$ cat src/rtl/enc_16to4_queued.sv
// Queued 16-to-4 priority encoder: captures decoded request lines into a sticky
// pending set and offers them one index at a time, lowest first, over valid/ready.
module enc_16to4_queued #(
  parameter int unsigned IN_W  = 16,
  parameter int unsigned OUT_W = 4
) (
  input  logic             clk,
  input  logic             rst_n,
  input  logic             En,
  input  logic [0:IN_W-1]  req,
  output logic [OUT_W-1:0] encoded,
  output logic             valid,
  input  logic             ready,
  output logic [0:IN_W-1]  pending,
  output logic             overrun
);

  localparam logic StIdle  = 1'b0;
  localparam logic StOffer = 1'b1;

  logic             state_q, state_d;
  logic [OUT_W-1:0] encoded_q, encoded_d;
  logic [0:IN_W-1]  pending_q, pending_d;
  logic             overrun_q, overrun_d;

  logic [0:IN_W-1]  cap;
  logic [0:IN_W-1]  src;
  logic [0:IN_W-1]  take;
  logic [OUT_W-1:0] sel;
  logic             any;

  // Lowest set index of pending plus this cycle's capture.
  always_comb begin
    cap = En ? req : '0;
    src = pending_q | cap;
    any = |src;
    sel = '0;
    for (int i = int'(IN_W) - 1; i >= 0; i--) begin
      if (src[i]) sel = OUT_W'(i);
    end
  end

  always_comb begin
    state_d   = state_q;
    encoded_d = encoded_q;
    take      = '0;
    unique case (state_q)
      StIdle: begin
        if (any) begin
          encoded_d = sel;
          take[sel] = 1'b1;
          state_d   = StOffer;
        end
      end
      StOffer: begin
        if (ready) begin
          if (any) begin
            encoded_d = sel;
            take[sel] = 1'b1;
          end else begin
            state_d = StIdle;
          end
        end
      end
      default: state_d = StIdle;
    endcase
  end

  // A taken bit survives only if it was already pending and a fresh request lands on it.
  always_comb begin
    pending_d = (take & pending_q & cap) | (~take & (pending_q | cap));
    overrun_d = overrun_q | (|(cap & pending_q));
  end

  always_ff @(posedge clk) begin
    if (!rst_n) begin
      state_q   <= StIdle;
      encoded_q <= '0;
      pending_q <= '0;
      overrun_q <= 1'b0;
    end else begin
      state_q   <= state_d;
      encoded_q <= encoded_d;
      pending_q <= pending_d;
      overrun_q <= overrun_d;
    end
  end

  assign encoded = encoded_q;
  assign valid   = (state_q == StOffer);
  assign pending = pending_q;
  assign overrun = overrun_q;

endmodule

$ cat config.mk
export PLATFORM = asap7
export DESIGN_NAME = enc_16to4_queued
export DESIGN_NICKNAME = d
export VERILOG_FILES = /design/src/rtl/enc_16to4_queued.sv
export SDC_FILE = /design/constraint.sdc
export NUM_CORES = 1
export LEC_CHECK = 0
export BUFFER_PORTS_ARGS = -buffer_cell BUFx2_ASAP7_75t_R
export CELL_PAD_IN_SITES_DETAIL_PLACEMENT = 0
export CELL_PAD_IN_SITES_GLOBAL_PLACEMENT = 1
export CORE_AREA = 2.5 2.5 10.1 10.3
export CORNER = WC
export CTS_CLUSTER_SIZE = 40
export DETAILED_ROUTE_END_ITERATION = 7
export DIE_AREA = 0 0 12.6 12.8
export GPL_ROUTABILITY_DRIVEN = 0
export PLACE_DENSITY_LB_ADDON = 0.1
export SETUP_SLACK_MARGIN = 15.0
export SYNTH_ARGS = -nofsm -noshare
export SYNTH_HDL_FRONTEND = slang
export SYNTH_SLANG_ARGS = --single-unit
$ cat constraint.sdc
# times in ps, capacitances in fF
create_clock -name clk -period 1360 [get_ports clk]
set_input_delay 204 -clock clk [delete_from_list [all_inputs] [get_ports clk]]
set_output_delay 204 -clock clk [all_outputs]
set_load 0.5 [all_outputs]
==> results of run 1 <==
per-layer routing:
layer	vias to the layer above	share of wire [%]
M1	781	-
M2	1047	41
M7	-	0
M6	0	0
M4	32	7.4
M3	89	43
M5	0	7.6
power by group through the flow:
stage | sequential, mW | combinational (mW) | clock [mW]
after global placement | 0.0184 | 0.0144 | 0
after detailed placement | 0.0183 | 0.0143 | 0
after CTS | 0.0177 | 0.0144 | 0.00729
after floorplan | 0.0181 | 0.0125 | 0
after global routing | 0.0179 | 0.0151 | 0.00778
final | 0.0177 | 0.0142 | 0.00725
metrics by stage:
| stage | hold slack [ps] | utilization [%] | setup slack, ps | instance area (sq um) |
|---|---|---|---|---|
| 3_3_place_gp | 101 | 48.1 | 677 | 27.5 |
| 3_5_place_dp | 102 | 48.1 | 672 | 27.5 |
| 4_1_cts | 101 | 48.6 | 758 | 27.8 |
| 6_report | 101 | 48.6 | 755 | 27.8 |
| 2_1_floorplan | 100 | - | 765 | 25.3 |
| 5_1_grt | 106 | 48.6 | 744 | 27.8 |
final timing paths:
path,startpoint,end,slack [ps],depth (start not counted)
setup reg to reg,pending[14],pending[12],918,7
hold reg to reg,overrun,overrun,101,2
setup / recovery,En,pending[5],755,8
hold / removal,overrun,overrun,101,2
registers in the layout, indices dropped and copies added, names as in the netlist:
name / count
valid: 1
encoded: 4
pending: 16
overrun: 1
layout by cell type, fill, tap and decap left out, drive strengths merged:
| master | instances |
|---|---|
| OR2 | 5 |
| AO221 | 7 |
| OAI21 | 12 |
| MAJ | 3 |
| DFFHQN | 22 |
| INV | 29 |
| AND5 | 2 |
| AOI211 | 4 |
| AO22 | 5 |
| AND3 | 8 |
| NOR2 | 7 |
| OR3 | 2 |
| OA21 | 8 |
| OR4 | 1 |
| AO21 | 3 |
| NAND2 | 40 |
| AND2 | 9 |
| BUF | 44 |
| AND4 | 15 |
| NOR3 | 1 |
| OA211 | 12 |
kinds of logic after synthesis:
| logic type | after synthesis | share of synthesized area (%) |
|---|---|---|
| adder cells (fa/ha/maj) | 3 | 1.56 |
| AND/OR/NAND/NOR | 90 | 34.0 |
| AO/OA/AOI/OAI | 51 | 24.8 |
| buffers and inverters | 45 | 14.2 |
| flip-flops | 22 | 25.4 |
critical path: cells and delay by family:
kind | cells | cell delay (ps)
buf+inv | 1 | 76
simple gates | 7 | 395
cell type report:
cell class / instances / area (sq um) / share of cell area, %
Tap cell: 56 / 1.63 / 5.87
Inverter: 28 / 1.22 / 4.40
Multi-Input combinational cell: 144 / 15.3 / 54.9
Sequential cell: 22 / 6.42 / 23.1
Timing Repair Buffer: 41 / 2.99 / 10.7
Clock inverter: 1 / 0.0729 / 0.262
Clock buffer: 3 / 0.219 / 0.787
==> flow_summary_export.csv, run 1 <==
group,metric,value,unit
global_route,grtUsagem4,1.62,%
finish,fill_cells,350,
setup_path,worstPathMaxFanout,21,
pwr,p_leak,292,nW
floorplanning,rows,28,
yosys,ys_ff_latch,22,
floorplanning,die_w,12.6,um
yosys,yosys.area.top_type,"DFFHQNx1",
sta,finalSetupTns,0,ps
setup_path,cp.required,1438,ps
yosys,synthArstFlopShare,0,%
floorplanning,dieHeight,12.8,um
sta,relSlewSlack,45.4,%
pwr,power.switching,0.0137,mW
finish,finalNetCount,260,
setup_path,worstPathCellList,"BUFx2 -> NAND2x1 -> AND4x2 -> AND5x2 -> AND3x1 -> NAND2x1 -> OR3x1 -> AND4x2",
sta,setup_viol,0,
cts,cts_tree,"done",
setup_path,cp_slowest_stage_delay,83,ps
yosys,synth-seq-area-share,25.4,%
detailed_routing,drt-initial-drc-count,50,
yosys,syn_area,25.3,sq um
detailed_routing,routed-wl-m4,44,um
floorplanning,start_util,44.2,%
setup_path,startpoint_type,"input port",
detailed_routing,route.detailed.drc,0,
sta,report.final.slew_viol_count,0,
setup_path,arrival,683,ps
run,cap_violations,0,
sta,worst_pin_slew,175,ps
yosys,synth_cells,211,
cts,cts_buffer_depth,2,
cts,cts_resized,0,
sta,rsz0062_at_grt,"no",
yosys,syn_avg_cell_area,0.120,sq um
cts,clk_pin_slew,68,ps
finish,fin_cells,295,
detailed_routing,vias_per_cell,6.61,
pwr,p_per_area,1410,nW/um^2
pwr,p_seq_share,45.2,%
place,port_buffers,41,
yosys,synth_warnings,1,
sta,fin_skew,7.76,ps
cts,cts_hold_buf,0,
global_route,grtUsagem2,9.48,%
finish,antennaDiodeCount,0,
place,dp_hpwl,487,um
setup_path,cp-end-kind,"register",
global_route,grt_overflow,0,
yosys,synth_ff_type,"DFFHQNx1",
detailed_routing,drtAntennaViolNets,0,
finish,area_delta_synth_final,10.1,%
pwr,ir_drop,0.324,mV
hold_path,worst_hold_path_type,"reg2reg",
detailed_routing,wl_per_cell,2.02,um
yosys,synth.area.top_cells,"DFFHQNx1 (25%), NAND2x1 (14%), BUFx6f (5.8%)",
pwr,clkPwrFrac,18.5,%
sta,hold_violations,0,
detailed_routing,wl,595,um
status,status,"finished, final reports clean",
cts,cts_buffers,3,
cts,postCtsSetupBuffers,0,
global_route,grt_pass1_wl,915,um
pwr,comb_power_share,36.3,%
pwr,power.total,0.0392,mW
cts,clk_latency,76,ps
detailed_routing,dr.pass1.iters,3,
sta,fmax,1650,MHz
setup_path,crit_type,"in2reg",
yosys,ys_types,29,
global_route,grt_start_max_net_pins,22,
global_route,gr-usage-m3,7.89,%
finish,final_layout_size_suffix_gt1_share,37.2,%
sta,period_share,44.5,%
place,placedCellCount,291,
cts,cts.sinks,22,
floorplanning,coreArea,57.2,sq um
sta,timing.final.crit_period,605,ps
detailed_routing,vias,1949,
yosys,syn_nets,231,
pwr,p_int,0.0252,mW
cts,htreeDepth,1,
floorplanning,dieArea,161,sq um
yosys,synth_common_cells,"NAND2x1 (39), INVx1 (28), DFFHQNx1 (22)",
detailed_routing,wl_m3,257,um
global_route,grt_pass1_vias,1757,
global_route,grt.busiest_layer,"M2",
yosys,synth_most_common_cell,"NAND2x1",
pwr,swShare,34.9,%
global_route,grt_util_all_layers,4.35,%
cts,cts-root-buf,"BUFx2",
detailed_routing,wl_m2,246,um
yosys,synth_top_area_share,25.4,%
setup_path,crit_slowest_cell,"AND3x1",
floorplanning,io_pins,42,
Power figures use the tool's default switching activity.
==> run 2: changes to the inputs <==
--- a/config.mk
+++ b/config.mk
@@ -5,14 +5,15 @@
 export SDC_FILE = /design/constraint.sdc
 export NUM_CORES = 1
 export LEC_CHECK = 0
+export ABC_AREA = 1
 export BUFFER_PORTS_ARGS = -buffer_cell BUFx2_ASAP7_75t_R
 export CELL_PAD_IN_SITES_DETAIL_PLACEMENT = 0
 export CELL_PAD_IN_SITES_GLOBAL_PLACEMENT = 1
-export CORE_AREA = 2.5 2.5 10.1 10.3
+export CORE_AREA = 2.5 2.5 10.4 10.6
 export CORNER = WC
 export CTS_CLUSTER_SIZE = 40
 export DETAILED_ROUTE_END_ITERATION = 7
-export DIE_AREA = 0 0 12.6 12.8
+export DIE_AREA = 0 0 12.9 13.1
 export GPL_ROUTABILITY_DRIVEN = 0
 export PLACE_DENSITY_LB_ADDON = 0.1
 export SETUP_SLACK_MARGIN = 15.0
==> constraint.sdc (replaced) <==
# times in ps, capacitances in fF
create_clock -name clk -period 570 [get_ports clk]
set_input_delay 85.5 -clock clk [delete_from_list [all_inputs] [get_ports clk]]
set_output_delay 85.5 -clock clk [all_outputs]
set_load 0.5 [all_outputs]
==> run 2 against run 1 <==
Compared with the run above: sequential power increased by 130%; clock skew is 1.3 ps lower; core utilization decreased by 1.9 points; critical path type is now reg2reg; largest cell class unchanged; highest routed layer unchanged.
==> flow_summary_export.csv, run 2 <==
group,metric,value,unit
sta,rsz0062_at_grt,"no",
finish,largest_reg_flops,16,
detailed_routing,vias,1908,
yosys,synth.area.top_cells,"DFFHQNx1 (26%), AOI21x1 (12%), INVx1 (9.3%)",
detailed_routing,dr.pass1.iters,2,
cts,htreeDepth,1,
cts,cts-root-buf,"BUFx2",
cts,clk_latency,71,ps
yosys,synthArstFlopShare,0,%
sta,fin_skew,6.45,ps
global_route,grt_util_all_layers,4.25,%
detailed_routing,wl_per_cell,1.78,um
detailed_routing,wl,581,um
cts,clk_pin_slew,60,ps
setup_path,startpoint_type,"register",
setup_path,worstPathCellList,"INVx2 -> AOI21x1 -> NAND2x1 -> INVx3 -> NOR2x1 -> OA21x2 -> OA21x2 -> OAI21x1 -> INVx3 -> AND3x2 -> AOI21x1",
setup_path,crit_slowest_cell,"DFFHQNx1",
finish,final_layout_size_suffix_gt1_share,31.6,%
cts,postCtsSetupBuffers,0,
yosys,ys_types,25,
cts,cts.sinks,22,
yosys,synth-seq-area-share,26.2,%
yosys,syn_avg_cell_area,0.107,sq um
sta,report.final.slew_viol_count,0,
global_route,grt_pass1_vias,1835,
setup_path,cp-end-kind,"register",
yosys,synth_most_common_cell,"INVx1",
yosys,syn_area,24.5,sq um
floorplanning,dieArea,169,sq um
global_route,grt_overflow,0,
global_route,grt_pass1_wl,911,um
yosys,synth_top_area_share,26.2,%
setup_path,cp.required,622,ps
yosys,synth_common_cells,"INVx1 (52), AOI21x1 (26), DFFHQNx1 (22)",
yosys,yosys.area.top_type,"DFFHQNx1",
sta,fmax,2200,MHz
setup_path,reg2reg_depth,11,
finish,layout_commonest_cell,"INVx1",
detailed_routing,drtAntennaViolNets,0,
global_route,grt_start_max_net_pins,22,
yosys,syn_nets,249,
finish,fin_cells,327,
finish,fill_cells,378,
cts,cts_hold_buf,0,
yosys,synth_warnings,1,
detailed_routing,drt-initial-drc-count,32,
detailed_routing,route.detailed.drc,0,
hold_path,worst_hold_path_type,"in2reg",
finish,antennaDiodeCount,0,
status,status,"finished, final reports clean",
pwr,p_leak,316,nW
sta,worst_pin_slew,148,ps
cts,cts_buffer_depth,2,
floorplanning,dieHeight,13.1,um
finish,finalNetCount,291,
yosys,synth_ff_type,"DFFHQNx1",
cts,cts_resized,0,
place,dp_hpwl,491,um
sta,finalSetupTns,0,ps
setup_path,arrival,506,ps
hold_path,hold_depth,4,
place,port_buffers,41,
pwr,ir_drop,0.725,mV
setup_path,r2r_slack,116,ps
setup_path,worstPathMaxFanout,5,
setup_path,cp_slowest_stage_delay,107,ps
yosys,synth_cells,229,
floorplanning,start_util,39.9,%
cts,cts_buffers,3,
finish,layout_common_cells,"INVx1 (52), BUFx2 (47), AOI21x1 (26)",
sta,period_share,79.6,%
floorplanning,io_pins,42,
detailed_routing,vias_per_cell,5.83,
floorplanning,coreArea,61.3,sq um
floorplanning,rows,29,
pwr,p_per_area,3300,nW/um^2
sta,hold_violations,0,
setup_path,crit_type,"reg2reg",
sta,timing.final.crit_period,454,ps
yosys,ys_ff_latch,22,
finish,area_delta_synth_final,17.1,%
place,placedCellCount,324,
run,cap_violations,0,
sta,setup_viol,0,
sta,relSlewSlack,53.8,%
floorplanning,die_w,12.9,um
cts,cts_tree,"done",
run 2: per-stage QoR:
| stage | total power, mW | hold WS (ps) | setup slack (ps) | utilization (%) | instance area, sq um |
|---|---|---|---|---|---|
| after floorplan | 0.0731 | 95.3 | 131 | - | 24.5 |
| after global placement | 0.0813 | 99.0 | 40.5 | 46.3 | 28.4 |
| after detailed placement | 0.0813 | 98.5 | 39.3 | 46.3 | 28.4 |
| after CTS | 0.0958 | 67.4 | 114 | 46.7 | 28.6 |
| after global routing | 0.0990 | 65.7 | 99.2 | 46.7 | 28.6 |
| final | 0.0945 | 68.6 | 116 | 46.7 | 28.6 |
run 2: routing by layer:
layer	global-route usage [%]	wire length [um]	vias up
M4	1.70	47	28
M5	1.47	34	0
M3	8.73	274	77
M7	0	0	-
M1	-	-	805
M2	8.71	224	998
M6	0	0	0
run 2: report_power, final:
part / total (mW) / switching (mW) / internal, mW
Sequential: 0.0404 / 0.00123 / 0.0391
Combinational: 0.0389 / 0.0229 / 0.0157
Clock: 0.0152 / 0.0109 / 0.00428
Total: 0.0945 / 0.0351 / 0.0591
run 2: cells by family (layout without fill, tap and decap cells):
family	count (synthesis)	count (layout)	share of synthesized area (%)
flip-flops	22	22	26.2
AND/OR/NAND/NOR	73	73	27.8
AO/OA/AOI/OAI	66	66	30.1
buffers and inverters	68	108	15.9
run 2: layout make-up:
| type | count | area [sq um] | share of cell area, % |
|---|---|---|---|
| Sequential cell | 22 | 6.42 | 22.4 |
| Timing Repair Buffer | 44 | 3.21 | 11.2 |
| Inverter | 61 | 2.95 | 10.3 |
| Tap cell | 58 | 1.69 | 5.91 |
| Multi-Input combinational cell | 139 | 14.2 | 49.4 |
| Clock buffer | 3 | 0.219 | 0.764 |
run 2: worst paths after layout:
path | endpoint | startpoint
max | pending[7] | pending[15]
min | pending[11] | req[11]
max reg2reg | pending[7] | pending[15]
min reg2reg | encoded[2] | encoded[2]
run 2: worst max-delay path, delay by kind of cell, from the launching register on:
family          cells  cell delay (ps)
flops               1              107
simple gates        3               97
buf+inv             3               69
compound gates      5              159
==> run 3: changes to the inputs <==
--- a/config.mk
+++ b/config.mk
@@ -9,11 +9,11 @@
 export BUFFER_PORTS_ARGS = -buffer_cell BUFx2_ASAP7_75t_R
 export CELL_PAD_IN_SITES_DETAIL_PLACEMENT = 0
 export CELL_PAD_IN_SITES_GLOBAL_PLACEMENT = 1
-export CORE_AREA = 2.5 2.5 10.4 10.6
+export CORE_AREA = 2.5 2.5 10.8 11
 export CORNER = WC
 export CTS_CLUSTER_SIZE = 40
 export DETAILED_ROUTE_END_ITERATION = 7
-export DIE_AREA = 0 0 12.9 13.1
+export DIE_AREA = 0 0 13.3 13.5
 export GPL_ROUTABILITY_DRIVEN = 0
 export PLACE_DENSITY_LB_ADDON = 0.1
 export SETUP_SLACK_MARGIN = 15.0
==> constraint.sdc (replaced) <==
# times in ps, capacitances in fF
create_clock -name clk -period 380 [get_ports clk]
set_input_delay 57 -clock clk [delete_from_list [all_inputs] [get_ports clk]]
set_output_delay 57 -clock clk [all_outputs]
set_load 0.5 [all_outputs]
==> run 3 against run 2 <==
Compared with the run above: the flow now finishes with violations (setup timing); routed wire length rose by 12%; fmax rose by 6.8%; first-iteration DRC count grew 47%; clock skew increased by 0.19 ps; combinational power rose by 96%; largest power group is now combinational cells; highest routed layer unchanged.
==> flow_summary_export.csv, run 3 (synthesized netlist as in run 2, its figures left out) <==
group,metric,value,unit
finish,antennaDiodeCount,0,
sta,setup_viol,19,
detailed_routing,dr.pass1.iters,4,
setup_path,cp.required,440,ps
finish,layout_common_cells,"BUFx2 (108), INVx1 (52), AOI21x1 (26)",
pwr,p_per_area,4810,nW/um^2
pwr,ir_drop,1.31,mV
floorplanning,start_util,36.5,%
setup_path,worstPathMaxFanout,5,
finish,area_delta_synth_final,40.0,%
floorplanning,dieHeight,13.5,um
status,status,"finished with violations",
cts,clk_pin_slew,64,ps
cts,cts_hold_buf,0,
sta,period_share,112,%
sta,fin_skew,6.64,ps
place,placedCellCount,386,
sta,worst_pin_slew,93.8,ps
global_route,grt_util_all_layers,4.42,%
cts,cts_buffer_depth,2,
global_route,grt_start_max_net_pins,16,
sta,worst_slack,-44.8,ps
setup_path,crit_slowest_cell,"DFFHQNx1",
finish,largest_reg_flops,16,
floorplanning,dieArea,180,sq um
finish,final_layout_size_suffix_gt1_share,47.3,%
global_route,grt_pass1_vias,2095,
cts,clk_latency,74,ps
detailed_routing,vias_per_cell,5.48,
finish,seq_area,6.42,sq um
sta,relSlewSlack,70.7,%
detailed_routing,drtAntennaViolNets,0,
detailed_routing,vias,2182,
floorplanning,coreArea,66.9,sq um
place,port_buffers,41,
detailed_routing,route.detailed.drc,0,
sta,hold_violations,0,
cts,cts_tree,"done",
finish,fin_cells,398,
global_route,grt_overflow,0,
finish,multiInputGateArea,14.4,sq um
setup_path,cp-end-kind,"register",
sta,rsz0062_at_grt,"yes",
finish,finalNetCount,359,
sta,finalSetupTns,-637,ps
setup_path,worstPathCellList,"INVx2 -> AOI21x1 -> NAND2x1 -> INVx3 -> NOR2x1 -> OA21x2 -> OA21x2 -> OAI21x1 -> INVx3 -> AND3x2 -> AOI21x1",
finish,fill_cells,424,
cts,cts.sinks,22,
run,cap_violations,0,
sta,timing.final.crit_period,425,ps
sta,whs,36.6,ps
finish,fin_area,34.2,sq um
setup_path,startpoint_type,"register",
detailed_routing,wl,648,um
hold_path,worst_hold_path_type,"in2reg",
floorplanning,io_pins,42,
finish,layout_commonest_cell,"BUFx2",
finish,post-route-util,51.1,%
floorplanning,die_w,13.3,um
setup_path,cp_slowest_stage_delay,98,ps
setup_path,worstPathBufferInverterCount,3,
global_route,grt_pass1_wl,1.02,mm
cts,htreeDepth,1,
status,failed_checks,"setup timing",
place,placed_area,33.1,sq um
setup_path,arrival,484,ps
cts,cts_buffers,3,
setup_path,crit_type,"reg2reg",
sta,report.final.slew_viol_count,0,
detailed_routing,drt-initial-drc-count,47,
place,dp_hpwl,557,um
floorplanning,rows,30,
sta,fmax,2350,MHz
detailed_routing,wl_per_cell,1.63,um
setup_path,critical_path.top_delay_family,"compound AO/OA/AOI/OAI gates",
pwr,p_leak,410,nW
cts,cts-root-buf,"BUFx2",
[run 3: cell types whose count changed in the layout (fill, tap and decap cells not counted), moves of 4 or more]
| cell | delta |
|---|---|
| BUFx2 | +61 |
| BUFx3 | +5 |
| AO21x2 | +4 |
| AO21x1 | -4 |
[run 3: final timing paths]
path / start / cells after the start / endpoint / slack, ps
setup / recovery: pending[14] / 11 / pending[15] / -45
hold / removal: req[7] / 4 / pending[7] / 37
setup reg to reg: pending[14] / 11 / pending[15] / -45
hold reg to reg: encoded[2] / 2 / encoded[2] / 98
[run 3: per-stage QoR]
stage          worst slack (ps)  power, mW
4_1_cts                   -45.9      0.165
2_1_floorplan             -33.4      0.110
5_1_grt                   -59.1      0.172
6_report                  -44.8      0.164
3_3_place_gp              -83.2      0.136
3_5_place_dp              -85.6      0.136
[run 3: cell type report]
type                            count  share of cell area, %
Clock buffer                        4                  0.980
Inverter                           61                   8.61
Multi-Input combinational cell    139                   42.1
Sequential cell                    22                   18.7
Tap cell                           60                   5.11
Timing Repair Buffer              112                   24.5
[run 3: power breakdown]
| part | internal (mW) | leakage, nW | switching (mW) |
|---|---|---|---|
| combinational | 0.0364 | 343 | 0.0394 |
| sequential | 0.0587 | 61.8 | 0.00176 |
| clock | 0.0101 | 4.71 | 0.0177 |
| total | 0.105 | 410 | 0.0589 |
[run 3: repair_timing]
| action | CTS | global route |
|---|---|---|
| gates resized for setup | 2 | 3 |
| cloned | 0 | 0 |
| pin swaps | 2 | 7 |
| endpoints found under the setup margin | 19 | 20 |
| setup buffers | 6 | 2 |
[run 3: worst reg2reg max path, stage by stage (launching register included)]
cell and delay [ps]:
DFFHQNx1 98, INVx2 19, AOI21x1 30, NAND2x1 29, INVx3 16, NOR2x1 18, OA21x2 37, OA21x2 37
OAI21x1 34, INVx3 31, AND3x2 42, AOI21x1 21
[run 3: per-layer routing]
metal,routed length (um),GRT usage (%),vias up
M5,31,1.52,0
M1,-,-,942
M6,0,0,0
M3,302,8.65,88
M4,57,2.10,27
M7,0,0,-
M2,257,9.24,1125
